`src/rtl/fetch_stage_wires.sv`:
```
// Shared types for the fetch stage: memory-side records, queue entries and FSM states.
package fetch_stage_wires;

    typedef struct packed {
        logic [31:0] mem_rdata;
        logic        mem_ready;
    } mem_out_type;

    typedef struct packed {
        logic        mem_valid;
        logic        mem_fence;
        logic        mem_instr;
        logic [31:0] mem_addr;
        logic [31:0] mem_wdata;
        logic [3:0]  mem_wstrb;
    } mem_in_type;

    typedef struct packed {
        logic [31:0] pc;
        logic [31:0] instr;
        logic        comp;
    } fetch_entry_type;

    typedef enum logic [1:0] {
        IDLE  = 2'd0,
        RUN   = 2'd1,
        FENCE = 2'd2
    } fetch_state_type;

    typedef struct packed {
        logic            push;
        logic            pop;
        logic            flush;
        fetch_entry_type data;
    } queue_in_type;

    typedef struct packed {
        logic            valid;
        fetch_entry_type head;
    } queue_out_type;

    // Anything whose low two bits are not 2'b11 is a 16-bit compressed encoding.
    function automatic logic is_comp(input logic [31:0] instr);
        return instr[1:0] != 2'b11;
    endfunction

endpackage

```
`src/rtl/fetch_queue.sv`:
```
// Small instruction FIFO between the PC generator and decode.
// Flush has priority over push/pop; the head entry reads out combinationally.
module fetch_queue
    import fetch_stage_wires::*;
#(
    parameter int DEPTH = 1
)
(
    input  logic             clk,
    input  logic             rst,
    input  queue_in_type     q_in,
    output queue_out_type    q_out,
    output logic [DEPTH:0]   count
);

    localparam int ENTRIES = 2 ** DEPTH;

    fetch_entry_type  mem_q [ENTRIES];
    fetch_entry_type  mem_d [ENTRIES];
    logic [DEPTH-1:0] wptr_q, wptr_d;
    logic [DEPTH-1:0] rptr_q, rptr_d;
    logic [DEPTH:0]   count_q, count_d;

    always_comb begin
        mem_d   = mem_q;
        wptr_d  = wptr_q;
        rptr_d  = rptr_q;
        count_d = count_q;
        if (q_in.flush) begin
            wptr_d  = '0;
            rptr_d  = '0;
            count_d = '0;
        end else begin
            if (q_in.push) begin
                mem_d[wptr_q] = q_in.data;
                wptr_d        = wptr_q + (DEPTH)'(1);
            end
            if (q_in.pop) begin
                rptr_d = rptr_q + (DEPTH)'(1);
            end
            if (q_in.push && !q_in.pop) begin
                count_d = count_q + (DEPTH + 1)'(1);
            end else if (!q_in.push && q_in.pop) begin
                count_d = count_q - (DEPTH + 1)'(1);
            end
        end
    end

    always_ff @(posedge clk) begin
        if (rst) begin
            wptr_q  <= '0;
            rptr_q  <= '0;
            count_q <= '0;
        end else begin
            wptr_q  <= wptr_d;
            rptr_q  <= rptr_d;
            count_q <= count_d;
        end
    end

    // Storage needs no reset: entries are only visible while count is non-zero.
    always_ff @(posedge clk) begin
        mem_q <= mem_d;
    end

    always_comb begin
        q_out.valid = count_q != '0;
        q_out.head  = q_out.valid ? mem_q[rptr_q] : '0;
    end

    assign count = count_q;

endmodule

```
`src/rtl/fetch_stage.sv`:
```
// PC generator and instruction issue stage: requests instructions from the fetchbuffer,
// queues the responses and hands them to decode, handling redirects and fence.i.
module fetch_stage
    import fetch_stage_wires::*;
#(
    parameter logic [31:0] RESET_PC    = 32'h8000_0000,
    parameter int          QUEUE_DEPTH = 1
)
(
    input  logic        clk,
    input  logic        rst,
    input  logic        redirect_valid,
    input  logic [31:0] redirect_addr,
    input  logic        redirect_fence,
    input  mem_out_type fetchbuffer_out,
    output mem_in_type  fetchbuffer_in,
    output logic        dec_valid,
    output logic [31:0] dec_pc,
    output logic [31:0] dec_npc,
    output logic [31:0] dec_instr,
    output logic        dec_comp,
    input  logic        dec_ready
);

    localparam logic [QUEUE_DEPTH:0] CAPACITY = (QUEUE_DEPTH + 1)'(2 ** QUEUE_DEPTH);

    typedef struct packed {
        fetch_state_type state;
        logic [31:0]     pc;
    } reg_type;

    reg_type                r_q, r_d;
    queue_in_type           q_in;
    queue_out_type          q_out;
    logic [QUEUE_DEPTH:0]   q_count;
    logic [31:0]            rdata;
    logic                   comp;
    logic                   fire;
    logic                   unused_addr_bit;

    assign unused_addr_bit = redirect_addr[0];

    always_comb begin
        r_d                      = r_q;
        q_in                     = '0;
        fetchbuffer_in           = '0;
        fetchbuffer_in.mem_instr = 1'b1;
        rdata                    = fetchbuffer_out.mem_rdata;
        comp                     = is_comp(rdata);

        // Request only depends on registered state, so dec_ready never reaches mem_valid.
        case (r_q.state)
            IDLE: begin
                r_d.state = RUN;
            end
            RUN: begin
                fetchbuffer_in.mem_valid = q_count < CAPACITY;
                fetchbuffer_in.mem_addr  = r_q.pc;
            end
            FENCE: begin
                fetchbuffer_in.mem_valid = 1'b1;
                fetchbuffer_in.mem_fence = 1'b1;
                fetchbuffer_in.mem_addr  = r_q.pc;
                r_d.state                = RUN;
            end
            default: begin
                r_d.state = IDLE;
            end
        endcase

        fire      = (r_q.state == RUN) && fetchbuffer_in.mem_valid && fetchbuffer_out.mem_ready;
        q_in.pop  = q_out.valid && dec_ready;

        if (redirect_valid) begin
            q_in.flush = 1'b1;
            q_in.pop   = 1'b0;
            r_d.pc     = {redirect_addr[31:1], 1'b0};
            if (r_q.state == RUN && redirect_fence) begin
                r_d.state = FENCE;
            end
        end else if (fire) begin
            q_in.push       = 1'b1;
            q_in.data.pc    = r_q.pc;
            q_in.data.instr = comp ? {16'h0000, rdata[15:0]} : rdata;
            q_in.data.comp  = comp;
            r_d.pc          = r_q.pc + (comp ? 32'd2 : 32'd4);
        end
    end

    always_ff @(posedge clk) begin
        if (rst) begin
            r_q.state <= IDLE;
            r_q.pc    <= {RESET_PC[31:1], 1'b0};
        end else begin
            r_q <= r_d;
        end
    end

    fetch_queue #(
        .DEPTH (QUEUE_DEPTH)
    ) u_queue (
        .clk   (clk),
        .rst   (rst),
        .q_in  (q_in),
        .q_out (q_out),
        .count (q_count)
    );

    assign dec_valid = q_out.valid;
    assign dec_pc    = q_out.head.pc;
    assign dec_instr = q_out.head.instr;
    assign dec_comp  = q_out.head.comp;
    assign dec_npc   = q_out.valid ? q_out.head.pc + (q_out.head.comp ? 32'd2 : 32'd4) : 32'd0;

endmodule

```
`config.mk`:
```
export PLATFORM = asap7
export DESIGN_NAME = fetch_stage
export DESIGN_NICKNAME = d
export VERILOG_FILES = /design/src/rtl/fetch_stage_wires.sv /design/src/rtl/fetch_queue.sv /design/src/rtl/fetch_stage.sv
export SDC_FILE = /design/constraint.sdc
export NUM_CORES = 1
export LEC_CHECK = 0
export BUFFER_PORTS_ARGS = -buffer_cell BUFx2_ASAP7_75t_R
export CORE_MARGIN = 1
export CORE_UTILIZATION = 35
export CORNER = WC
export DETAILED_ROUTE_END_ITERATION = 10
export GPL_TIMING_DRIVEN = 1
export HOLD_SLACK_MARGIN = 2.0
export PLACE_DENSITY_LB_ADDON = 0.25
export SLEW_MARGIN = 5
export SYNTH_ARGS = -nofsm -noshare
export SYNTH_HDL_FRONTEND = slang
export SYNTH_HIERARCHICAL = 1
export SYNTH_MINIMUM_KEEP_SIZE = 0
export SYNTH_SLANG_ARGS = --single-unit
```
`constraint.sdc`:
```
# times in ps, capacitances in fF
create_clock -name clk -period 745 [get_ports clk]
set_clock_uncertainty 15 [all_clocks]
set_input_delay 111.75 -clock clk [delete_from_list [all_inputs] [get_ports clk]]
set_output_delay 111.75 -clock clk [all_outputs]
set_load 1 [all_outputs]
```
==> results of run 1 <==
==> power groups by stage <==
stage          combinational, mW  sequential (mW)  clock, mW
6_report                  0.0832            0.269      0.227
5_1_grt                   0.0885            0.270      0.238
4_1_cts                   0.0832            0.269      0.231
3_5_place_dp              0.0816            0.276          0
3_3_place_gp              0.0811            0.276          0
2_1_floorplan             0.0750            0.272          0
==> cells in the final DEF (no fill, tap or decap), drive strengths merged, types with 39 or more instances in the layout <==
cell type  count
INV          112
OA211         73
AO21         145
BUF          312
NAND2         84
NOR2         193
AND2          69
TIELO         39
AND3          79
DFFHQN       167
==> stage by stage <==
| stage | std cells | setup WS [ps] | setup TNS [ps] | total power, mW | util |
|---|---|---|---|---|---|
| detailed placement | 1547 | 11.79 | 0 | 0.3572 | 0.3690 |
| global placement | 1547 | 14.75 | 0 | 0.3567 | 0.3690 |
| finish | 1627 | -58.61 | -1215 | 0.5793 | 0.4007 |
| global route | 1627 | -87.62 | -2005 | 0.5967 | 0.4007 |
| floorplan | 1361 | 19.13 | 0 | 0.3469 | - |
| CTS | 1621 | -72.03 | -1564 | 0.5832 | 0.3987 |
==> cell type report <==
cell class | count | area share
timing repair buffer | 286 | 0.1343
inverter | 108 | 0.02747
sequential | 167 | 0.2799
clock buffer | 26 | 0.03509
multi-input combinational | 840 | 0.4813
clock inverter | 6 | 0.006113
tie | 40 | 0.01005
tap | 154 | 0.02579
==> tightest hold or removal path, stage by stage <==
cell,delay [ps]
BUFx2,23
AO21x1,31
AO31x2,21
==> flip-flops by register name, indices dropped and copies added (netlist names) <==
name,count
u_queue/mem_q,130
r_q,33
u_queue/count,2
u_queue/rptr_q,1
u_queue/wptr_q,1
==> what timing repair did <==
item	4_1_cts	5_1_grt
setup endpoints to repair	26	26
hold buffers	6	0
endpoints found under the hold margin	7	0
pin swaps	25	18
resized for setup	60	10
setup buffers	32	5
gates cloned	4	1
==> metal layers <==
metal / vias up / share of wire / GRT usage
M2: 5919 / 0.47 / 0.2068
M4: 147 / 0.066 / 0.02348
M3: 541 / 0.43 / 0.1431
M6: 0 / 0 / 0
M5: 0 / 0.031 / 0.02200
M7: - / 0 / 0
M1: 4533 / - / -
==> cells in the mapped netlist, drive strengths merged <==
library cell,instances
OA211,73
OR3,30
TIEHI,1
XNOR2,12
OA22,1
XOR2,19
OR5,6
NAND3,4
AO21,145
OA21,20
OAI22,2
BUF,207
AO31,2
OA31,2
NAND2,84
OR2,9
AND4,25
AO211,1
NOR2,193
NOR3,4
TIELO,1
AND2,69
AOI211,3
OR4,15
AO32,9
INV,108
DFFHQN,167
AND5,8
AND3,79
AOI221,1
OAI21,4
AO22,5
AOI21,12
AO221,2
==> logic make-up (layout without fill, tap and decap cells) <==
group / count (synthesis) / count (layout)
simple gates: 526 / 527
buf+inv: 315 / 426
compound gates: 282 / 282
flops: 167 / 167
xor+xnor: 31 / 31
other cells: 2 / 40
==> how the worst min path moves through the flow <==
stage                                     start                     endpoint  slack (ps)  depth (start not counted)
floorplan                  r_q[14]$_SDFFE_PP0P_         r_q[14]$_SDFFE_PP0P_          86                          1
global placement    u_queue/mem_q[22]$_DFFE_PP_  u_queue/mem_q[22]$_DFFE_PP_          91                          2
detailed placement  u_queue/mem_q[92]$_DFFE_PP_  u_queue/mem_q[92]$_DFFE_PP_          91                          2
CTS                           redirect_addr[31]         r_q[31]$_SDFFE_PP1P_          12                          3
global route                  redirect_addr[31]         r_q[31]$_SDFFE_PP1P_           7                          3
finish                        redirect_addr[31]         r_q[31]$_SDFFE_PP1P_          20                          3
==> results.md, run 1 <==
* Initial cell density of the core at 0.3541
* Multi-input gate area at 83.79 um^2
* Share of the synthesized area in the top cell type at 0.3166
* Total track usage at 0.08049
* CTS tree: done
* # IOs at 239
* Area share of xor/xnor cells in the synthesized design at 0.03232
* RR Endpoint: u_queue/mem_q[92]$_DFFE_PP_
* Final instance area at 174.1 um^2
* Post-Place Cell Area at 160.3 um^2
* CTS Buf Count at 17
* Distinct cells, synth at 40
* Largest family of logic cells by synthesized area: simple AND/OR/NAND/NOR gates
* RR Startpoint: u_queue/count[1]$_SDFFE_PP0P_
* PwrDens at 3328 nW/um^2
* Crit. path cell count at 10
* Worst path cell trace: BUFx6f, BUFx12f, OA211x2, AND2x4, OA211x2, BUFx6f, NAND3x1, XNOR2x2, AND2x2, BUFx2
* Crit path capture type: output port
* Status: finished with violations
* Nets at 1530
* Total congestion overflow at 0
* Number of port buffers at 199
* Synth top area cells: DFFHQNx1 32%, NOR2x1 11%, AO21x1 8.2%
* Final Hold Viols at 0
* Slowest-stage cell, CP: DFFHQNx3
* Share of cells above drive strength 1 at 0.3734
* # setup viols final at 26
* Synthesis-stage register bit count at 167
* CTS Sinks at 167
* Die ar. at 527.3 um^2
* Initial DRC count at 229
* Critical Path RT at 618 ps
* Layout area overhead at 13.17%
* Pin count of the biggest net entering global routing at 67
* Clock-pin slew of the registers on the worst-case setup and hold paths at 27 ps
* Slew Viols, Final at 0
* Sequential Power Share at 0.464
* Max Root-Sink Buffers at 2
* Net Sw Power at 143.1 uW
* Period utilization at 1.079
* Yosys warns at 33
* RSZ-0062 raised after global routing: yes
* Total number of vias at 11140
* Worst hold margin at 19.89 ps
* Fmax at 1.244 GHz
* Residual DRC count at 0
* ANT nets after route at 0
* First-pass GRT wire length at 5.438 mm
* Diodes inserted at 0
* Clock root cell: BUFx4
* Die Height at 22.96 um
* M3 Wirelength at 1.544 mm
* Core ar. at 434.5 um^2
* Worst-Skew Late Latency at 129 ps
* Vias in the first global route at 10165
* Largest stage delay, worst path at 124 ps
* Cells after Synth at 1323
* Slack of the critical path at -58.61 ps
* Worst vdd ir at 1.433 mV
* Adder-Cell Fraction of Synth Area at 0
* Comb pwr share at 0.144
* Fillers at 2246
* Lkg Pwr at 2528 nW
* Simple-gate portion of the synthesized area at 0.3116
* Via-to-Cell Ratio at 6.847
* Worst-Margin Slew at 256.0 ps
* Syn Area/Cell at 0.1163 um^2
* M2 wire length at 1.700 mm
* Int Pwr at 433.7 uW
* Worst Setup Path Type: reg2out
* R2R depth at 9
* Final HPWL DP at 2.524 mm
* Routed len/inst at 2.210 um
* Crit path capture: dec_npc[10]
* CP arrival at 677 ps
* Die X-Extent at 22.96 um
* Sw frac at 0.2470
* Crit path from: u_queue/rptr_q$_SDFFE_PP0P_
* Sequential cell area at 48.73 um^2
* Hold Path Class: in2reg
* Max-Cap Viols at 0
* Synth Cell Area at 153.8 um^2
* Clock Power Share at 0.392
* Flop2flop setup slack at 128 ps
* Failing checks: negative setup slack
* M4 WL at 238 um
* Kind of cell adding the most delay to the critical path: buffers and inverters
* Final wirelength at 3.596 mm
* Final Critical Period at 803.6 ps
* Initial DRT Pass Iterations at 4
* Yosys top cell by area: DFFHQNx1
* WP buf/inv at 4
* Gpl congestion at 0.5541
* Largest fanout on the critical path at 12
* Post-synthesis sequential area ratio at 0.3166
* Compound-cell area share of the yosys netlist at 0.1912
* Slew HR at 0.2001
* Placement Rows at 77
* Critical path launch point type: flop
* H-tree levels at 4
Power figures use the tool's default switching activity.
==> inputs of run 2 (changes only) <==
--- a/config.mk
+++ b/config.mk
@@ -9,6 +9,7 @@
 export CORE_MARGIN = 1
 export CORE_UTILIZATION = 35
 export CORNER = WC
+export CTS_CLUSTER_DIAMETER = 5
 export DETAILED_ROUTE_END_ITERATION = 10
 export GPL_TIMING_DRIVEN = 1
 export HOLD_SLACK_MARGIN = 2.0
==> constraint.sdc (replaced) <==
# times in ps, capacitances in fF
create_clock -name clk -period 750 [get_ports clk]
set_clock_uncertainty 15 [all_clocks]
set_input_delay 112.5 -clock clk [delete_from_list [all_inputs] [get_ports clk]]
set_output_delay 112.5 -clock clk [all_outputs]
set_load 1 [all_outputs]
==> run 2 against run 1 <==
Against the previous run:
- the run still ends with negative setup slack unresolved
- setup slack worse by 0.87 ps
- design area is 0.95% lower
- combinational power is 0.8% lower
- sequential power hardly changed
- total power is 5.9% lower
- flip-flop and latch count stayed put
- routed wire length is 0.64% lower
==> results.md, run 2 (synthesis results as in run 1) <==
* Clock root cell: BUFx4
* M4 WL at 292 um
* ANT nets after route at 0
* CTS tree: done
* Top reg by flops: u_queue/mem_q
* Largest stage delay, worst path at 118 ps
* Lkg Pwr at 2496 nW
* WP buf/inv at 4
* RSZ-0062 raised after global routing: yes
* Largest fanout on the critical path at 8
* Initial DRT Pass Iterations at 2
* Critical Path RT at 623 ps
* Max-Cap Viols at 0
* Placement Rows at 77
* Status: finished with violations
* Pwr Total at 545.2 uW
* Commonest non-fill, non-tap cell in the layout: BUFx2
* Slew HR at 0.2766
* Clock-pin slew of the registers on the worst-case setup and hold paths at 25 ps
* Layout area overhead at 12.09%
* Via-to-Cell Ratio at 6.906
* Final wirelength at 3.573 mm
* Fmax at 1.235 GHz
* First-pass GRT wire length at 5.393 mm
* Pin count of the biggest net entering global routing at 67
* Total track usage at 0.07961
* # IOs at 239
* Total congestion overflow at 0
* Residual DRC count at 0
* Gpl congestion at 0.5561
* H-tree levels at 4
* Die Height at 22.96 um
* Kind of cell adding the most delay to the critical path: simple AND/OR/NAND/NOR gates
* M2 wire length at 1.610 mm
* Crit path capture type: output port
* Failing checks: negative setup slack
* Initial cell density of the core at 0.3541
* CTS Sinks at 167
* Max Root-Sink Buffers at 2
* Total number of vias at 11167
* Hold Path Class: in2reg
* M3 Wirelength at 1.550 mm
* Final HPWL DP at 2.518 mm
* Fillers at 2230
* Worst-Margin Slew at 231.5 ps
* Slew Viols, Final at 0
* Initial DRC count at 196
* Share of cells above drive strength 1 at 0.3718
* Worst-Skew Late Latency at 130 ps
* Nets at 1520
* PwrDens at 3162 nW/um^2
* DP Cell Count at 1538
* CTS Buf Count at 17
* Core ar. at 434.5 um^2
* Die X-Extent at 22.96 um
* Worst path cell trace: BUFx12f, BUFx12f, NAND2x2, OA211x2, AND2x4, OA211x2, BUFx6f, AND4x2, AND4x1, AO21x1, BUFx3
* Critical path launch point type: flop
* CP arrival at 682 ps
* Period utilization at 1.079
* Vias in the first global route at 9982
* Die ar. at 527.3 um^2
* Final Hold Viols at 0
* Number of port buffers at 199
* Worst Setup Path Type: reg2out
* Max reg flops at 130
* Worst vdd ir at 1.492 mV
* Commonest cells after routing, fill and taps aside: 219 x BUFx2, 193 x NOR2x1, 166 x DFFHQNx1
* Fin cells at 1617
* Routed len/inst at 2.210 um
* Slack of the critical path at -59.48 ps
* Slowest-stage cell, CP: DFFHQNx3
* Final Critical Period at 809.5 ps
* # setup viols final at 29
* Diodes inserted at 0
==> run 2: cell types whose count changed in the layout (fill, tap and decap cells not counted), sizes merged <==
cell and delta:
BUF -14, CKINVDC -1, INV +5
==> run 2: path summary, 6_finish.rpt <==
check | startpoint | to | slack (ps) | cells after the start
max reg2reg | u_queue/count[1]$_SDFFE_PP0P_ | u_queue/mem_q[92]$_DFFE_PP_ | 126 | 9
max | u_queue/rptr_q$_SDFFE_PP0P_ | dec_npc[30] | -59 | 11
min reg2reg | u_queue/mem_q[57]$_DFFE_PP_ | u_queue/mem_q[57]$_DFFE_PP_ | 92 | 2
min | redirect_addr[31] | r_q[31]$_SDFFE_PP1P_ | 22 | 3
==> run 2: what timing repair did <==
action,4_1_cts,5_1_grt
endpoints found under the hold margin,7,0
gates cloned,5,1
setup endpoints to repair,26,29
hold buffers,6,0
gates resized for setup,58,21
pin swaps,39,21
setup buffers,30,5
==> run 2: metrics by stage <==
stage	utilization	setup TNS, ps	instance area, um^2	worst slack [ps]	hold slack (ps)
CTS	0.3936	-1478	171.0	-69.19	14.22
global route	0.3969	-1958	172.4	-87.01	11.61
detailed placement	0.3673	0	159.6	4.120	91.22
finish	0.3969	-1137	172.4	-59.48	22.25
global placement	0.3673	0	159.6	9.405	91.43
floorplan	-	0	155.5	23.38	86.24
==> run 2: tightest hold or removal path, cell delays in order <==
cell and delay [ps]:
BUFx2 25, AO21x1 31, AO31x2 20
==> run 2: final cells by class <==
cell class                      count  area (um^2)  area share
Clock buffer                       22        4.768     0.02765
Clock inverter                     10        1.137    0.006595
Inverter                          108        4.768     0.02765
Multi-Input combinational cell    840        84.17      0.4881
Sequential cell                   167        48.73      0.2826
Tap cell                          154        4.491     0.02604
Tie cell                           40        1.750     0.01015
Timing Repair Buffer              276        22.63      0.1312
==> run 2: power by group <==
part	internal [mW]	switching, mW	leakage (nW)	total, mW
logic	0.0441	0.0365	1890	0.0825
clock network	0.111	0.0843	115	0.195
registers	0.246	0.0210	495	0.267
total	0.401	0.142	2500	0.545
==> run 2: metal layers <==
layer / global-route usage / share of wire
M2: 0.1976 / 0.45
M3: 0.1427 / 0.43
M4: 0.02816 / 0.082
M5: 0.02307 / 0.034
M6: 0 / 0
M7: 0 / 0
==> inputs of run 3 (changes only) <==
--- a/config.mk
+++ b/config.mk
@@ -17,6 +17,4 @@
 export SLEW_MARGIN = 5
 export SYNTH_ARGS = -nofsm -noshare
 export SYNTH_HDL_FRONTEND = slang
-export SYNTH_HIERARCHICAL = 1
-export SYNTH_MINIMUM_KEEP_SIZE = 0
 export SYNTH_SLANG_ARGS = --single-unit
==> constraint.sdc (replaced) <==
# times in ps, capacitances in fF
create_clock -name clk -period 840 [get_ports clk]
set_clock_uncertainty 15 [all_clocks]
set_input_delay 126 -clock clk [delete_from_list [all_inputs] [get_ports clk]]
set_output_delay 126 -clock clk [all_outputs]
set_load 1 [all_outputs]
==> run 3 against run 2 <==
Against the previous run:
- synthesized cell count shrank 16%
- critical path type unchanged
- hold slack got worse by 7.9 ps
- the run now ends clean
- routed wire length shrank 9.7%
==> results.md, run 3 <==
* Initial DRC count at 160
* Ys flop type: DFFHQNx1
* Adder-Cell Fraction of Synth Area at 0
* Yosys top cell by area: DFFHQNx1
* Die X-Extent at 21.73 um
* Layout area overhead at 11.89%
* Worst-Margin Slew at 263.3 ps
* Share of cells above drive strength 1 at 0.4100
* Final Critical Period at 817.7 ps
* Synth Cell Area at 136.3 um^2
* Clock-pin slew of the registers on the worst-case setup and hold paths at 27 ps
* Critical Path RT at 699 ps
* # IOs at 239
* Share of the synthesized area in the top cell type at 0.3531
* Period utilization at 0.9734
* Number of port buffers at 197
* ANT nets after route at 0
* CTS tree: done
* Largest fanout on the critical path at 8
* Nets at 1291
* Slack of the critical path at 22.33 ps
* Worst vdd ir at 1.661 mV
* Largest family of logic cells by synthesized area: simple AND/OR/NAND/NOR gates
* Total number of vias at 9622
* Final Hold Viols at 0
* Synthesis-stage register bit count at 165
* Slew Viols, Final at 0
* Fillers at 1912
* Worst-Skew Late Latency at 128 ps
* CP arrival at 677 ps
* Multi-input gate area at 69.63 um^2
* Area share of xor/xnor cells in the synthesized design at 0.05928
* Placement Rows at 72
* Fmax at 1.223 GHz
* Worst Setup Path Type: reg2out
* Initial DRT Pass Iterations at 3
* Syn Area/Cell at 0.1222 um^2
* Via-to-Cell Ratio at 6.983
* CTS Sinks at 165
* Max Root-Sink Buffers at 2
* CTS Buf Count at 17
* Async set-reset flop share out of synthesis at 0
* H-tree levels at 4
* Initial cell density of the core at 0.3566
* Status: finished, final reports clean
* M2 wire length at 1.420 mm
* Worst hold margin at 14.35 ps
* Lkg Pwr at 2028 nW
* Pin count of the biggest net entering global routing at 70
* Critical path launch point type: flop
* Die Height at 21.73 um
* Die ar. at 472.2 um^2
* Yosys warns at 1
* Max-Cap Viols at 0
* Residual DRC count at 0
* Compound-cell area share of the yosys netlist at 0.2044
* # setup viols final at 0
* Sequential cell area at 48.16 um^2
* Clock root cell: BUFx4
* Hold Path Class: in2reg
* Post-synthesis sequential area ratio at 0.3531
* Synth top area cells: DFFHQNx1 35%, BUFx2 8.9%, NAND2x1 6.6%
* Top reg by flops: u_queue.mem_q
* Gpl congestion at 0.5476
* Vias in the first global route at 8605
* Final HPWL DP at 2.292 mm
* Total track usage at 0.08005
* Max reg flops at 128
* M3 Wirelength at 1.444 mm
* Pre-CTS setup slack at 93.63 ps
* Most instantiated cells after synthesis: 166 x BUFx2, 165 x DFFHQNx1, 103 x NAND2x1
* First-pass GRT wire length at 4.805 mm
* Slew HR at 0.1771
* CTS Hold Bufs at 0
* Commonest cells after routing, fill and taps aside: 221 x BUFx2, 163 x DFFHQNx1, 103 x NAND2x1
* Core ar. at 382.1 um^2
* Routed len/inst at 2.341 um
* Crit path capture type: output port
* Most common cell in the netlist: BUFx2
* Simple-gate portion of the synthesized area at 0.2463
* Cells after Synth at 1115
* Distinct cells, synth at 41
* Total congestion overflow at 0
* Final wirelength at 3.226 mm
* PwrDens at 3623 nW/um^2
* M4 WL at 253 um
* Commonest non-fill, non-tap cell in the layout: BUFx2
* Diodes inserted at 0
run 3: cell count changes in the layout (fill, tap and decap cells not counted), moves of 15 or more:
| cell | delta |
|---|---|
| NOR2x1 | -123 |
| NAND2x1 | +27 |
| AND3x1 | -18 |
| AND4x1 | -17 |
| OA211x2 | -15 |
| BUFx3 | -25 |
| AO22x1 | +25 |
| OA21x2 | +15 |
| AO21x1 | -87 |
| AOI21x1 | +40 |
| INVx1 | -20 |
run 3: layer usage:
layer,up-vias,GRT usage,share of wire
M5,0,0.02201,0.033
M3,571,0.1462,0.45
M1,3749,-,-
M6,0,0,0
M4,150,0.03047,0.078
M2,5152,0.1943,0.44
M7,-,0,0
run 3: worst paths after layout:
path         cells past startpoint                      endpoint  slack [ps]                     startpoint
min                              3          r_q[16]$_SDFFE_PP0P_          14              redirect_addr[16]
min reg2reg                      1  u_queue.mem_q[128]$_DFFE_PP_          62   u_queue.mem_q[128]$_DFFE_PP_
max reg2reg                      8   u_queue.mem_q[58]$_DFFE_PP_         233  u_queue.count[1]$_SDFFE_PP0P_
max                             10                   dec_npc[29]          22    u_queue.rptr_q$_SDFFE_PP0P_
run 3: area by class of cell:
class,count,share of cell area
Tie cell,40,0.01148
Clock buffer,28,0.04064
Clock inverter,4,0.002486
Sequential cell,165,0.3159
Multi-Input combinational cell,672,0.4567
Timing Repair Buffer,238,0.1193
Tap cell,144,0.02754
Inverter,87,0.02592
run 3: cell families (layout without fill, tap and decap cells):
group | after synthesis | after routing
AND/OR/NAND/NOR | 371 | 371
buffers and inverters | 276 | 357
AO/OA/AOI/OAI | 251 | 251
flip-flops | 165 | 165
XOR/XNOR | 50 | 50
other | 2 | 40
run 3: per-stage QoR:
stage | power (mW) | setup TNS [ps] | cell area [um^2] | std cells | utilization
finish | 0.5524 | 0 | 152.5 | 1378 | 0.3990
global route | 0.5687 | -0.3097 | 152.5 | 1378 | 0.3990
CTS | 0.5541 | 0 | 150.6 | 1357 | 0.3942
detailed placement | 0.3613 | 0 | 143.1 | 1321 | 0.3746
global placement | 0.3604 | 0 | 143.1 | 1321 | 0.3746
floorplan | 0.3471 | 0 | 137.9 | 1153 | -
run 3: worst max-delay path: stages, from the launching register on:
cell and delay (ps):
DFFHQNx3 119, BUFx6f 44, BUFx3 38, NAND2x1 20, OA211x2 52, AND3x1 48, AND3x4 55, AND3x4 52
AND2x2 35, XNOR2x2 51, BUFx2 30
run 3: power by group:
part           leakage (nW)  internal, mW  switching (mW)
Sequential              484         0.233          0.0225
Combinational          1410        0.0546          0.0439
Clock                   136         0.123          0.0727
Total                  2030         0.411           0.139
run 3: repair_timing:
action                                  4_1_cts  5_1_grt
pin swaps                                     0        9
setup buffers                                 4       18
endpoints found under the hold margin         0        0
endpoints found under the setup margin       15        5
resized for setup                             9       10
gates cloned                                  0        3
